**src/rtl/control_pkg.sv**
```systemverilog
// Shared types and encodings for the multicycle RV64 main control FSM.
package control_pkg;

  typedef enum logic [3:0] {
    S_INIT     = 4'd0,
    S_FETCH    = 4'd1,
    S_DECODE   = 4'd2,
    S_MEM_ADDR = 4'd3,
    S_MEM_RD   = 4'd4,
    S_MEM_WB   = 4'd5,
    S_MEM_WR   = 4'd6,
    S_EXEC     = 4'd7,
    S_ALU_WB   = 4'd8,
    S_BRANCH   = 4'd9,
    S_TRAP     = 4'd10
  } state_t;

  localparam logic [6:0] OP_R   = 7'b0110011;
  localparam logic [6:0] OP_I   = 7'b0010011;
  localparam logic [6:0] OP_LD  = 7'b0000011;
  localparam logic [6:0] OP_SD  = 7'b0100011;
  localparam logic [6:0] OP_BEQ = 7'b1100011;

  localparam logic [1:0] ALU_ADD = 2'b00;
  localparam logic [1:0] ALU_SUB = 2'b01;
  localparam logic [1:0] ALU_RFN = 2'b10;
  localparam logic [1:0] ALU_IFN = 2'b11;

  localparam logic [1:0] SRC_B_RS2  = 2'b00;
  localparam logic [1:0] SRC_B_FOUR = 2'b01;
  localparam logic [1:0] SRC_B_IMM  = 2'b10;
  localparam logic [1:0] SRC_B_BOFF = 2'b11;

  function automatic logic is_legal(input logic [6:0] op);
    logic ok;
    case (op)
      OP_R, OP_I, OP_LD, OP_SD, OP_BEQ: ok = 1'b1;
      default:                          ok = 1'b0;
    endcase
    return ok;
  endfunction

endpackage

```
**src/rtl/control_mem_watchdog.sv**
```systemverilog
// Counts consecutive stalled memory cycles; fire marks the LIMIT-th stalled cycle.
// LIMIT = 0 disables the watchdog entirely.
module control_mem_watchdog #(
  parameter int LIMIT = 16
) (
  input  logic clk,
  input  logic rst_n,
  input  logic active,
  input  logic ready,
  output logic fire
);

  localparam int CW = (LIMIT > 1) ? $clog2(LIMIT) : 1;

  logic [CW-1:0] cnt_q;
  logic [CW-1:0] cnt_d;

  // Stall counter next value and limit compare; a ready cycle always clears.
  always_comb begin
    cnt_d = '0;
    fire  = 1'b0;
    if (LIMIT == 0) begin
      cnt_d = '0;
      fire  = 1'b0;
    end else if (active && !ready) begin
      if (cnt_q == CW'(LIMIT - 1)) begin
        fire  = 1'b1;
        cnt_d = '0;
      end else begin
        cnt_d = cnt_q + CW'(1);
      end
    end else begin
      cnt_d = '0;
    end
  end

  // Stall counter register.
  always_ff @(posedge clk or negedge rst_n) begin
    if (!rst_n) begin
      cnt_q <= '0;
    end else begin
      cnt_q <= cnt_d;
    end
  end

endmodule

```
**src/rtl/multicycle_control.sv**
```systemverilog
// Multicycle RV64 main control FSM with memory watchdog and retire counter.
// Optional: CONTROL_ILLEGAL_TRAP_EN traps on illegal opcodes instead of retiring them as NOPs.
module multicycle_control
  import control_pkg::*;
#(
  parameter int RETIRE_CNT_W    = 32,
  parameter int MEM_TIMEOUT_CYC = 16
) (
  input  logic                    clk,
  input  logic                    rst_n,
  input  logic [6:0]              opcode,
  input  logic                    mem_ready,
  output logic                    mem_read,
  output logic                    mem_write,
  output logic                    i_or_d,
  output logic                    ir_write,
  output logic                    pc_write,
  output logic                    pc_write_cond,
  output logic                    pc_source,
  output logic                    alu_src_a,
  output logic [1:0]              alu_src_b,
  output logic [1:0]              alu_op,
  output logic                    mem_to_reg,
  output logic                    reg_write,
  output logic                    retire,
  output logic [RETIRE_CNT_W-1:0] retire_cnt,
  output logic                    halted,
  output logic                    mem_timeout,
  output logic                    illegal_op,
  output logic [3:0]              state
);

  state_t                  state_q, state_d;
  logic [RETIRE_CNT_W-1:0] retire_cnt_q, retire_cnt_d;
  logic                    mem_timeout_q, mem_timeout_d;
  logic                    wd_active, wd_fire;

  assign wd_active = (state_q == S_FETCH) || (state_q == S_MEM_RD) || (state_q == S_MEM_WR);

  control_mem_watchdog #(.LIMIT(MEM_TIMEOUT_CYC)) u_wd (
    .clk    (clk),
    .rst_n  (rst_n),
    .active (wd_active),
    .ready  (mem_ready),
    .fire   (wd_fire)
  );

  // Next-state and Moore control decode; only fetch strobes and store retire see mem_ready.
  always_comb begin
    state_d       = state_q;
    mem_read      = 1'b0;
    mem_write     = 1'b0;
    i_or_d        = 1'b0;
    ir_write      = 1'b0;
    pc_write      = 1'b0;
    pc_write_cond = 1'b0;
    pc_source     = 1'b0;
    alu_src_a     = 1'b0;
    alu_src_b     = SRC_B_RS2;
    alu_op        = ALU_ADD;
    mem_to_reg    = 1'b0;
    reg_write     = 1'b0;
    retire        = 1'b0;
    halted        = 1'b0;
    case (state_q)
      S_INIT: state_d = S_FETCH;
      S_FETCH: begin
        mem_read  = 1'b1;
        alu_src_b = SRC_B_FOUR;
        ir_write  = mem_ready;
        pc_write  = mem_ready;
        if (mem_ready)    state_d = S_DECODE;
        else if (wd_fire) state_d = S_TRAP;
        else              state_d = S_FETCH;
      end
      S_DECODE: begin
        alu_src_b = SRC_B_BOFF;
        case (opcode)
          OP_LD, OP_SD: state_d = S_MEM_ADDR;
          OP_R, OP_I:   state_d = S_EXEC;
          OP_BEQ:       state_d = S_BRANCH;
          default: begin
`ifdef CONTROL_ILLEGAL_TRAP_EN
            state_d = S_TRAP;
`else
            retire  = 1'b1;
            state_d = S_FETCH;
`endif
          end
        endcase
      end
      S_MEM_ADDR: begin
        alu_src_a = 1'b1;
        alu_src_b = SRC_B_IMM;
        if (opcode == OP_LD) state_d = S_MEM_RD;
        else                 state_d = S_MEM_WR;
      end
      S_MEM_RD: begin
        mem_read = 1'b1;
        i_or_d   = 1'b1;
        if (mem_ready)    state_d = S_MEM_WB;
        else if (wd_fire) state_d = S_TRAP;
        else              state_d = S_MEM_RD;
      end
      S_MEM_WB: begin
        reg_write  = 1'b1;
        mem_to_reg = 1'b1;
        retire     = 1'b1;
        state_d    = S_FETCH;
      end
      S_MEM_WR: begin
        mem_write = 1'b1;
        i_or_d    = 1'b1;
        retire    = mem_ready;
        if (mem_ready)    state_d = S_FETCH;
        else if (wd_fire) state_d = S_TRAP;
        else              state_d = S_MEM_WR;
      end
      S_EXEC: begin
        alu_src_a = 1'b1;
        if (opcode == OP_R) begin
          alu_src_b = SRC_B_RS2;
          alu_op    = ALU_RFN;
        end else begin
          alu_src_b = SRC_B_IMM;
          alu_op    = ALU_IFN;
        end
        state_d = S_ALU_WB;
      end
      S_ALU_WB: begin
        reg_write = 1'b1;
        retire    = 1'b1;
        state_d   = S_FETCH;
      end
      S_BRANCH: begin
        alu_src_a     = 1'b1;
        alu_src_b     = SRC_B_RS2;
        alu_op        = ALU_SUB;
        pc_write_cond = 1'b1;
        pc_source     = 1'b1;
        retire        = 1'b1;
        state_d       = S_FETCH;
      end
      S_TRAP: begin
        halted  = 1'b1;
        state_d = S_TRAP;
      end
      default: state_d = S_TRAP;
    endcase
  end

  // Retire counter and sticky watchdog flag next values.
  always_comb begin
    if (retire) retire_cnt_d = retire_cnt_q + RETIRE_CNT_W'(1);
    else        retire_cnt_d = retire_cnt_q;
    mem_timeout_d = mem_timeout_q | wd_fire;
  end

  // State, counter and sticky flag registers.
  always_ff @(posedge clk or negedge rst_n) begin
    if (!rst_n) begin
      state_q       <= S_INIT;
      retire_cnt_q  <= '0;
      mem_timeout_q <= 1'b0;
    end else begin
      state_q       <= state_d;
      retire_cnt_q  <= retire_cnt_d;
      mem_timeout_q <= mem_timeout_d;
    end
  end

`ifdef CONTROL_ILLEGAL_TRAP_EN
  logic illegal_op_q, illegal_op_d;

  // Sticky illegal-opcode flag, set when DECODE sees an unknown opcode.
  always_comb begin
    if (state_q == S_DECODE && !is_legal(opcode)) illegal_op_d = 1'b1;
    else                                          illegal_op_d = illegal_op_q;
  end

  // Illegal-opcode flag register.
  always_ff @(posedge clk or negedge rst_n) begin
    if (!rst_n) illegal_op_q <= 1'b0;
    else        illegal_op_q <= illegal_op_d;
  end

  assign illegal_op = illegal_op_q;
`else
  assign illegal_op = 1'b0;
`endif

  assign retire_cnt  = retire_cnt_q;
  assign mem_timeout = mem_timeout_q;
  assign state       = state_q;

endmodule

```
**config.mk**
```make
export PLATFORM = ihp-sg13g2
export DESIGN_NAME = multicycle_control
export DESIGN_NICKNAME = d
export VERILOG_FILES = /design/src/rtl/control_pkg.sv /design/src/rtl/control_mem_watchdog.sv /design/src/rtl/multicycle_control.sv
export SDC_FILE = /design/constraint.sdc
export NUM_CORES = 1
export LEC_CHECK = 0
export ABC_CLOCK_PERIOD_IN_PS = 1600
export BUFFER_PORTS_ARGS = -buffer_cell sg13g2_buf_4
export CELL_PAD_IN_SITES_DETAIL_PLACEMENT = 1
export CELL_PAD_IN_SITES_GLOBAL_PLACEMENT = 1
export CORE_AREA = 18 18 114 126
export CTS_CLUSTER_DIAMETER = 50
export DETAILED_ROUTE_END_ITERATION = 10
export DIE_AREA = 0 0 132 144
export GPL_TIMING_DRIVEN = 0
export PLACE_DENSITY_LB_ADDON = 0.1
export REMOVE_ABC_BUFFERS = 1
export SYNTH_ARGS = -nofsm -noshare
export SYNTH_HDL_FRONTEND = slang
export SYNTH_SLANG_ARGS = --single-unit
```
**constraint.sdc**
```tcl
create_clock -name clk -period 1.6 [get_ports clk]
set_input_delay 0.08 -clock clk [delete_from_list [all_inputs] [get_ports clk]]
set_output_delay 0.08 -clock clk [all_outputs]
set_load 0.02 [all_outputs]
```
==> run metrics, run 1 <==
simple-gate share of the synthesized area=between 20 and 30%; Final period util=between 90% and 100%; vias in the first global route=around 2,100; # rows=28; Worst path slowest cell=or3_2; XOR/XNOR Fraction of Synth Area=about an eighth; compound-cell area share of the yosys netlist=5.66%; Leakage=~290 nW; critical path, cell by cell=buf_1, buf_8, nand2b_2, nor2_2, or3_2, o21ai_1, buf_4, buf_4, nor4_1, xor2_1; DP HPWL=just under 7 mm; Final Max Slew Viols=0; VDD IR-drop max=4.26 mV; Setup crit start kind=register; GR Overflow Total=0; n_taps=0; RD Place Congestion=0.518; largest area contributor in the netlist=dfrbpq_1; Worst Tran Pin Value=0.278 ns; largest net degree at the start of global routing=9; DRT Pass-1 Iters=4; largest family of logic cells by synthesized area=simple AND/OR/NAND/NOR gates; Seq/Total Area, Yosys=48.9%; Post-Synthesis Cells=246; Hold-fix buffers, CTS=0; ranking of synthesized cells by area=dfrbpq_1, xor2_1, nor2_1, xnor2_1, nor3_1; Antenna Cells=0; P&R area growth vs syn=32.9%; CP Max Fanout=8; final hold viol count=0; power density over cell area=around 660 nW/um^2; # fillers=approximately 690; DRT antenna net count=0; Distinct cells, synth=30; top cells by count, synth=dfrbpq_1, nor2_1, xor2_1; initial antenna violation count=0; vias after detailed routing=1,988; worst r2r src=state[1]; Required @ worst endpoint=about 1.7 ns; clock tree buffer depth=2; first-pass GRT wire length=between 10 and 15 mm; setup skew after layout=approximately 0.0043 ns; H-Tree Depth=3; average size of a mapped cell=16.7 sq um; max-fanout violation count=0; Mapped Area=4110 sq um; hold_sp=opcode[6]; status=complete, no violations; Slew HR=about nine tenths; share of the synthesized area in the top cell type=roughly 50%; Tot GR Track Use=6.49%; critical path arrival=1.64 ns; Hold/Removal Path Class=in2reg; Initial Utilization=approximately two fifths; Die H=144 um; Total Power=3.60 mW; drt total wl=a little under 9 mm; final setup fails=0; Worst Setup SP=state[1]; max-cap check violation count=0; Iter 0 DRT Violations=106; Core ar.=a little over 10,000 sq um; worst setup path category=reg2reg; multi-input gate area in the final layout=around 1900 sq um; top-count cell post-synth=dfrbpq_1; Yosys reg bits=about 40; multiplexer area fraction after synthesis=0%; nets=~360; Die W=between 100 and 150 um; Inserted Clock Buffers=9; largest stage delay on the critical path=0.22 ns; Core Util, Final=a little over half; IO Port Bufs=62; IO Count=64; hold slack=approximately 0.15 ns; CP dominant cell by count=buf_4; vias per cell=approximately 5.6; sequential cell area=2010 sq um; yosys warns=1; main flop type after synthesis=dfrbpq_1; WL per Instance=about 25 um; CP Capture Type=register; layout cell share with drive strength beyond 1=~28%; Worst-Skew Late Latency=between 0.2 and 0.25 ns; root buffer cell=buf_4; Placement Setup Slack=-0.324 ns; CTS sink cnt=41; Die ar.=19,000 sq um; crit path time final=1.54 ns; Clock Pin Slew Worst Setup and Hold Paths=~0.040 ns; Max Freq=approximately 650 MHz; TritonCTS clock tree=built; DRC Markers=0; final setup margin=between 0.06 and 0.07 ns
placed cells by master, fill, tap and decap left out:
cell      instances
nor4_2            8
nor2_2            2
nor3_2            1
and4_1            1
nor2b_1           5
buf_4            79
tielo             1
buf_8             1
a21o_1            1
nand2b_2          4
nand2b_1          4
nor4_1            5
xor2_1           23
and3_1            3
xnor2_1          12
nand3_1          13
o21ai_1          13
a21oi_2           1
or3_2             1
inv_1            25
nand2_1           8
a21oi_1           9
nand4_1           6
buf_1            33
buf_2             3
nor3_1           15
dfrbpq_1         41
nand3b_1          1
nor2_1           28
or2_1             3
a22oi_1           1
and2_1            3
worst paths after layout:
kind | end | slack [ns] | cells after the start
setup / recovery | retire_cnt[7] | 0.06 | 10
hold / removal | state[1] | 0.15 | 4
setup reg to reg | retire_cnt[7] | 0.06 | 10
hold reg to reg | retire_cnt[31] | 0.28 | 1
max in group asynchronous | retire_cnt[14] | 1.02 | 3
min in group asynchronous | u_wd.cnt_q[3] | 0.16 | 2
routing by layer:
metal / GRT usage [%] / part of all wire [%] / vias up / wire (um)
Metal3: 9.52 / 43 / 25 / 3730
Metal2: 17.4 / 56 / 901 / 4860
Metal1: - / - / 1062 / -
Metal5: 0 / 0 / - / 0
Metal4: 0 / 1.4 / 0 / 120
worst max-delay path, delay by kind of cell (launching register included):
family	cells	cell delay, ns
and+or+nand+nor	4	0.44
buffers and inverters	4	0.55
AOI/OAI and AO/OA	1	0.15
xor gates and xnor gates	1	0.10
DFF	1	0.17
logic make-up (layout without fill, tap and decap cells):
group / count (synthesis) / after routing
buffers and inverters: 33 / 141
and+or+nand+nor: 111 / 111
AOI/OAI and AO/OA: 25 / 25
DFF: 41 / 41
other: 1 / 1
xor gates and xnor gates: 35 / 35
flip-flops by register name (all words and copies together) (netlist names):
signal,cells
mem_timeout,1
state,4
u_wd.cnt_q,4
retire_cnt,32
through the flow:
stage,setup TNS (ns),std cells,instance area [sq um]
2_1_floorplan,-0.907,231,3910
3_3_place_gp,-7.86,293,4810
3_5_place_dp,-3.67,316,4980
4_1_cts,0,342,5270
5_1_grt,-0.0877,354,5460
6_report,0,354,5460
power breakdown:
group	switching [mW]	internal (mW)
combinational	0.776	0.700
sequential	0.0858	1.58
clock	0.244	0.220
layout make-up:
| cell class | instances | share of cell area, % |
|---|---|---|
| inverters | 18 | 1.80 |
| multi-input cells | 171 | 34.2 |
| repair buffers | 107 | 23.9 |
| clock buffers | 9 | 2.39 |
| clock inverters | 7 | 0.698 |
| flip-flops and latches | 41 | 36.8 |
| tie cells | 1 | 0.133 |
timing repair:
| item | 4_1_cts | 5_1_grt |
|---|---|---|
| pin swaps | 2 | 3 |
| setup buffers | 10 | 12 |
| resized for setup | 15 | 13 |
| endpoints found under the hold margin | 0 | 0 |
| endpoints found under the setup margin | 24 | 18 |
Note: power is estimated with default switching activity, not from simulation.
==> run 2, diff against run 1 <==
--- a/config.mk
+++ b/config.mk
@@ -16,6 +16,7 @@
 export GPL_TIMING_DRIVEN = 0
 export PLACE_DENSITY_LB_ADDON = 0.1
 export REMOVE_ABC_BUFFERS = 1
+export SETUP_SLACK_MARGIN = 0.15
 export SYNTH_ARGS = -nofsm -noshare
 export SYNTH_HDL_FRONTEND = slang
 export SYNTH_SLANG_ARGS = --single-unit
==> run 2 against run 1 <==
Compared with the run above: non-clock buffer count up 23; utilization up 3.3 points; highest routed layer unchanged; final cell count up 6.5%.
==> run metrics, run 2 (synthesis gave the netlist of run 1 again) <==
Die ar.=19,000 sq um (unchanged); vias in the first global route=2,170 (+1.7%); Worst Tran Pin Value=0.234 ns (-0.0443 ns); status=complete, no violations; P&R area growth vs syn=41.0%; root buffer cell=buf_4; largest net degree at the start of global routing=9 (unchanged); setup skew after layout=0.00453 ns (+0.000191 ns); largest stage delay on the critical path=0.21 ns (about the same); DRC Markers=0 (unchanged); RSZ-0062 raised after global routing=yes; combinational fraction of design power=44.4% (+3.5 points); Power Internal=2.68 mW (+7.4%); final hold viol count=0 (unchanged); drt total wl=9.41 mm (+8.1%); Initial Utilization=40.6% (unchanged); max-cap check violation count=0 (unchanged); IO Port Bufs=62 (unchanged); DRT antenna net count=0 (unchanged); power density over cell area=669 nW/um^2 (+1.2%); clock tree buffer depth=2 (unchanged); Worst path slowest cell=or3_2; DR top layer=Metal4; IO Count=64 (unchanged); commonest non-fill, non-tap cell in the layout=buf_4; Hold/Removal Path Class=in2reg; Tot GR Track Use=6.63% (+0.14 points); Required @ worst endpoint=1.71 ns (about the same); setup TNS=0 ns (unchanged); # rows=28 (unchanged); worst setup path category=reg2reg; Die W=132 um (unchanged); Max Freq=693 MHz (+6.4%); commonest non-fill, non-tap cells in the layout=buf_4, buf_1, dfrbpq_1; Final period util=90.2% (-5.8 points); DRT Pass-1 Iters=4 (unchanged); vias after detailed routing=2,107 (+6.0%); Seq pwr share=43.6% (-2.6 points); RD Place Congestion=0.518 (unchanged); Core ar.=10,100 sq um (unchanged); Iter 0 DRT Violations=98 (-7.5%); Slew HR=90.7% (+1.8 points); DP HPWL=6.75 mm (unchanged); Inserted Clock Buffers=9 (unchanged); GR Overflow Total=0 (unchanged); Clock Pin Slew Worst Setup and Hold Paths=0.05 ns (about the same); DR WL Metal4=216 um (+80%); Metal2 wire length=5.32 mm (+9.5%); H-Tree Depth=3 (unchanged); Net Sw Frac=30.7% (about the same); Switching Power=1.19 mW (+7.5%); CP Capture Type=register; first-pass GRT wire length=14.3 mm (+2.6%); critical path arrival=1.56 ns (-0.08 ns); critical path, cell by cell=buf_8, buf_8, nand2b_2, nor2_2, or3_2, o21ai_1, buf_4, buf_2, buf_2, nor4_2, xnor2_1; Die H=144 um (unchanged); initial antenna violation count=0 (unchanged); TritonCTS clock tree=built; WL per Instance=25.0 um (+1.5%); max-fanout violation count=0 (unchanged); Worst-Skew Late Latency=0.23 ns (about the same); nets=382 (+6.4%); hold slack=0.150 ns (+0.00312 ns); crit path time final=1.44 ns (-0.0923 ns); Setup crit start kind=register; layout cell share with drive strength beyond 1=31.8% (+3.6 points); Clock power frac=12.1% (-0.8 points); Leakage=272 nW (-6.4%); n_taps=0 (unchanged); Final Max Slew Viols=0 (unchanged); max reg flops=32 (unchanged); CP Max Fanout=8 (unchanged); CTS sink cnt=41 (unchanged); # fillers=683 (-0.87%); vias per cell=5.59 (-0.48%); VDD IR-drop max=8.00 mV (+88%); Metal3 wire len=3.88 mm (+3.9%); Antenna Cells=0 (unchanged); final setup fails=0 (unchanged)
## run 2: cell type report
cell class              count  area [sq um]  area share [%]
clock buffers               9           131            2.26
flip-flops and latches     41          2020            34.9
tie cells                   1          7.26           0.125
clock inverters             7          38.1           0.658
repair buffers            130          1580            27.3
multi-input cells         171          1910            33.1
inverters                  18          98.0            1.69
## run 2: worst paths after layout
path | slack [ns] | endpoint | cells after the start | startpoint
max | 0.16 | retire_cnt[12] | 11 | state[1]
min | 0.15 | state[1] | 4 | opcode[6]
max reg2reg | 0.16 | retire_cnt[12] | 11 | state[1]
min reg2reg | 0.28 | retire_cnt[31] | 1 | retire_cnt[31]
max in group asynchronous | 1.02 | retire_cnt[14] | 3 | rst_n
min in group asynchronous | 0.16 | u_wd.cnt_q[3] | 2 | rst_n
## run 2: metrics by stage
stage / std cells / worst slack [ns] / power [mW] / util, % / cell area, sq um
finish: 377 / 0.156 / 3.87 / 57.3 / 5790
global route: 377 / 0.0733 / 4.08 / 57.3 / 5790
CTS: 350 / 0.145 / 3.63 / 53.8 / 5440
detailed placement: 316 / -0.324 / 2.98 / 49.2 / 4980
global placement: 293 / -0.374 / 2.89 / 47.6 / 4810
floorplan: 231 / -0.0917 / 2.36 / - / 3910
## run 2: timing repair
item,4_1_cts,5_1_grt
pin swaps,5,10
endpoints found under the hold margin,0,0
setup endpoints to repair,32,27
hold buffers,0,0
gates resized for setup,31,27
setup buffers,18,27
## run 2: per-layer routing
metal	global-route usage [%]	vias to the layer above
Metal5	0	-
Metal2	17.9	969
Metal3	9.62	27
Metal4	0	0
Metal1	-	1111
## run 2: power groups by stage
stage | Sequential (mW) | Clock, mW | Combinational [mW]
final | 1.69 | 0.468 | 1.72
after global routing | 1.70 | 0.522 | 1.86
after global placement | 1.80 | 0 | 1.09
after detailed placement | 1.69 | 0 | 1.29
after floorplan | 1.81 | 0 | 0.553
after CTS | 1.67 | 0.477 | 1.48
## run 2: worst max-delay path, delay by kind of cell (launching register included)
kind,cells,cell delay (ns)
compound gates,1,0.15
flops,1,0.19
simple gates,4,0.40
buf+inv,5,0.47
xor+xnor,1,0.10
==> run 3, diff against run 2 <==
--- a/config.mk
+++ b/config.mk
@@ -14,7 +14,8 @@
 export DETAILED_ROUTE_END_ITERATION = 10
 export DIE_AREA = 0 0 132 144
 export GPL_TIMING_DRIVEN = 0
-export PLACE_DENSITY_LB_ADDON = 0.1
+export PLACE_DENSITY = 0.82
+export RECOVER_POWER = 50
 export REMOVE_ABC_BUFFERS = 1
 export SETUP_SLACK_MARGIN = 0.15
 export SYNTH_ARGS = -nofsm -noshare
==> constraint.sdc (replaced) <==
create_clock -name clk -period 1.6 [get_ports clk]
set_input_delay 0.32 -clock clk [delete_from_list [all_inputs] [get_ports clk]]
set_output_delay 0.32 -clock clk [all_outputs]
set_load 0.02 [all_outputs]
==> run 3 against run 2 <==
Compared with the run above: the flow now finishes with violations (negative setup slack); final cell count rose by 9.5%; power rose by 15%; critical path type unchanged; global-route usage rose by 1.0 points.
==> run metrics, run 3 (synthesis gave the netlist of run 1 again) <==
DRT antenna net count=0 (unchanged); Initial Utilization=40.6% (unchanged); worst r2r src=state[1]; DP HPWL=6.99 mm (+3.5%); commonest non-fill, non-tap cells in the layout=buf_4, buf_1, dfrbpq_1; sequential cell area=2030 sq um (+0.27%); VDD IR-drop max=6.64 mV (-17%); vias in the first global route=2,316 (+6.7%); CP dominant cell by count=buf_1; Worst-Skew Late Latency=0.23 ns (about the same); area post-placement=4980 sq um (unchanged); final hold viol count=0 (unchanged); n_taps=0 (unchanged); Max Freq=625 MHz (-9.8%); Total Power=4.47 mW (+15%); Final period util=100% (+9.8 points); final setup fails=1 (+1); P&R area growth vs syn=57.8%; status=complete, but fails checks; Layout Cells excl Fill=413 (+9.5%); H-Tree Depth=3 (unchanged); Slew HR=89.1% (-1.6 points); Die W=132 um (unchanged); critical path arrival=1.70 ns (+0.14 ns); RD Place Congestion=0.548 (+5.7%); multi-input gate area in the final layout=2010 sq um (+5.1%); Inserted Clock Buffers=9 (unchanged); Design Area, Final=6480 sq um (+12%); hold slack=0.292 ns (+0.142 ns); TritonCTS clock tree=built; Core ar.=10,100 sq um (unchanged); Worst path slowest cell=dfrbpq_2; Worst Setup SP=state[1]; initial antenna violation count=0 (unchanged); # fillers=652 (-4.5%); max-fanout violation count=0 (unchanged); Antenna Cells=0 (unchanged); IO Count=64 (unchanged); vias after detailed routing=2,428 (+15%); Worst Hold Path Cells=1 (-3); Iter 0 DRT Violations=172 (+76%); max reg flops=32 (unchanged); IO Port Bufs=62 (unchanged); hold_sp=retire_cnt[24]; setup skew after layout=0.00768 ns (+0.00314 ns); vias per cell=5.88 (+5.2%); drt total wl=12.4 mm (+32%); nets=418 (+9.4%); CTS sink cnt=41 (unchanged); CP Max Fanout=6 (-2); Tot GR Track Use=7.64% (+1.0 points); DRC Markers=0 (unchanged); RSZ-0062 raised after global routing=yes; first-pass GRT wire length=16.3 mm (+14%); root buffer cell=buf_4; dpl cells=316 (unchanged); GR Overflow Total=0 (unchanged); critical path, cell by cell=buf_8, buf_16, buf_1, nand2b_2, nor3_2, or3_2, or2_1, buf_1, buf_1, buf_2, buf_2, buf_1, buf_1, buf_2, xor2_1; power density over cell area=689 nW/um^2 (+3.1%); layout cell share with drive strength beyond 1=39.5% (+7.6 points); Final Max Slew Viols=0 (unchanged); Setup crit start kind=register; setup TNS=-0.000276 ns (-0.000276 ns); final setup margin=-0.000276 ns (-0.157 ns); CP Capture Type=register; WL per Instance=30.1 um (+21%); # rows=28 (unchanged); Required @ worst endpoint=1.70 ns (about the same); failing checks=negative setup slack; Leakage=235 nW (-14%); clock tree buffer depth=2 (unchanged); max-cap check violation count=0 (unchanged); largest stage delay on the critical path=0.20 ns (about the same); crit path time final=1.60 ns (+0.157 ns); reg2reg path depth=15 (+4); Worst Tran Pin Value=0.274 ns (+0.0402 ns); Die ar.=19,000 sq um (unchanged); Die H=144 um (unchanged); Clock Pin Slew Worst Setup and Hold Paths=0.04 ns (about the same); DRT Pass-1 Iters=4 (unchanged); largest net degree at the start of global routing=9 (unchanged); Hold/Removal Path Class=reg2reg; worst setup path category=reg2reg
[run 3: cell types whose count changed in the layout (fill, tap and decap cells not counted), moves of 3 or more]
| cell | previous run | this run |
|---|---|---|
| dfrbpq_2 | 7 | 10 |
| nor2_2 | 3 | 13 |
| buf_2 | 6 | 16 |
| buf_1 | 49 | 66 |
| buf_4 | 75 | 66 |
| dfrbpq_1 | 34 | 31 |
| buf_8 | 9 | 22 |
| nor3_1 | 12 | 5 |
| nor2b_2 | 0 | 3 |
| nor3_2 | 4 | 11 |
| buf_16 | 0 | 4 |
| nor2_1 | 27 | 17 |
| nor2b_1 | 5 | 2 |
[run 3: where the power goes]
| group | switching [mW] | internal, mW |
|---|---|---|
| clock | 0.254 | 0.220 |
| combinational | 1.07 | 1.22 |
| sequential | 0.107 | 1.60 |
[run 3: cell type report]
cell class / instances / share of cell area (%)
clock buffer: 9 / 2.02
multi-input combinational: 171 / 31.0
sequential: 41 / 31.3
timing repair buffer: 166 / 33.4
inverter: 18 / 1.54
tie: 1 / 0.112
clock inverter: 7 / 0.588
[run 3: worst paths after layout]
kind,endpoint,slack (ns)
worst min register to register,retire_cnt[24],0.29
worst min-delay path,retire_cnt[24],0.29
max in group asynchronous,retire_cnt[19],0.49
min in group asynchronous,retire_cnt[1],0.70
worst max register to register,retire_cnt[0],-0.0003
worst max-delay path,retire_cnt[0],-0.0003
[run 3: per-layer routing]
metal   global-route usage, %  vias up  wire length, um  share of wire (%)
Metal5                      0        -                0                  0
Metal4                      0        0              571                4.6
Metal3                   10.5       65             4790                 39
Metal2                   21.4     1177             7070                 57
Metal1                      -     1186                -                  -
[run 3: timing repair]
action / 4_1_cts / 5_1_grt
resized for setup: 43 / 77
cloned: 0 / 0
hold buffers: 0 / 0
setup buffers: 40 / 41
endpoints found under the setup margin: 44 / 41
pin swaps: 8 / 26
[run 3: worst max-delay path, delay by kind of cell (launching register included)]
kind / cells / cell delay [ns]
simple gates: 4 / 0.40
buf+inv: 10 / 0.77
flops: 1 / 0.20
xor+xnor: 1 / 0.10
[run 3: per-stage QoR]
stage	utilization (%)	setup slack, ns
6_report	64.1	-0.000276
5_1_grt	64.1	-0.0937
4_1_cts	56.2	0.123
3_5_place_dp	49.2	-0.314
3_3_place_gp	47.6	-0.325
2_1_floorplan	-	-0.0917
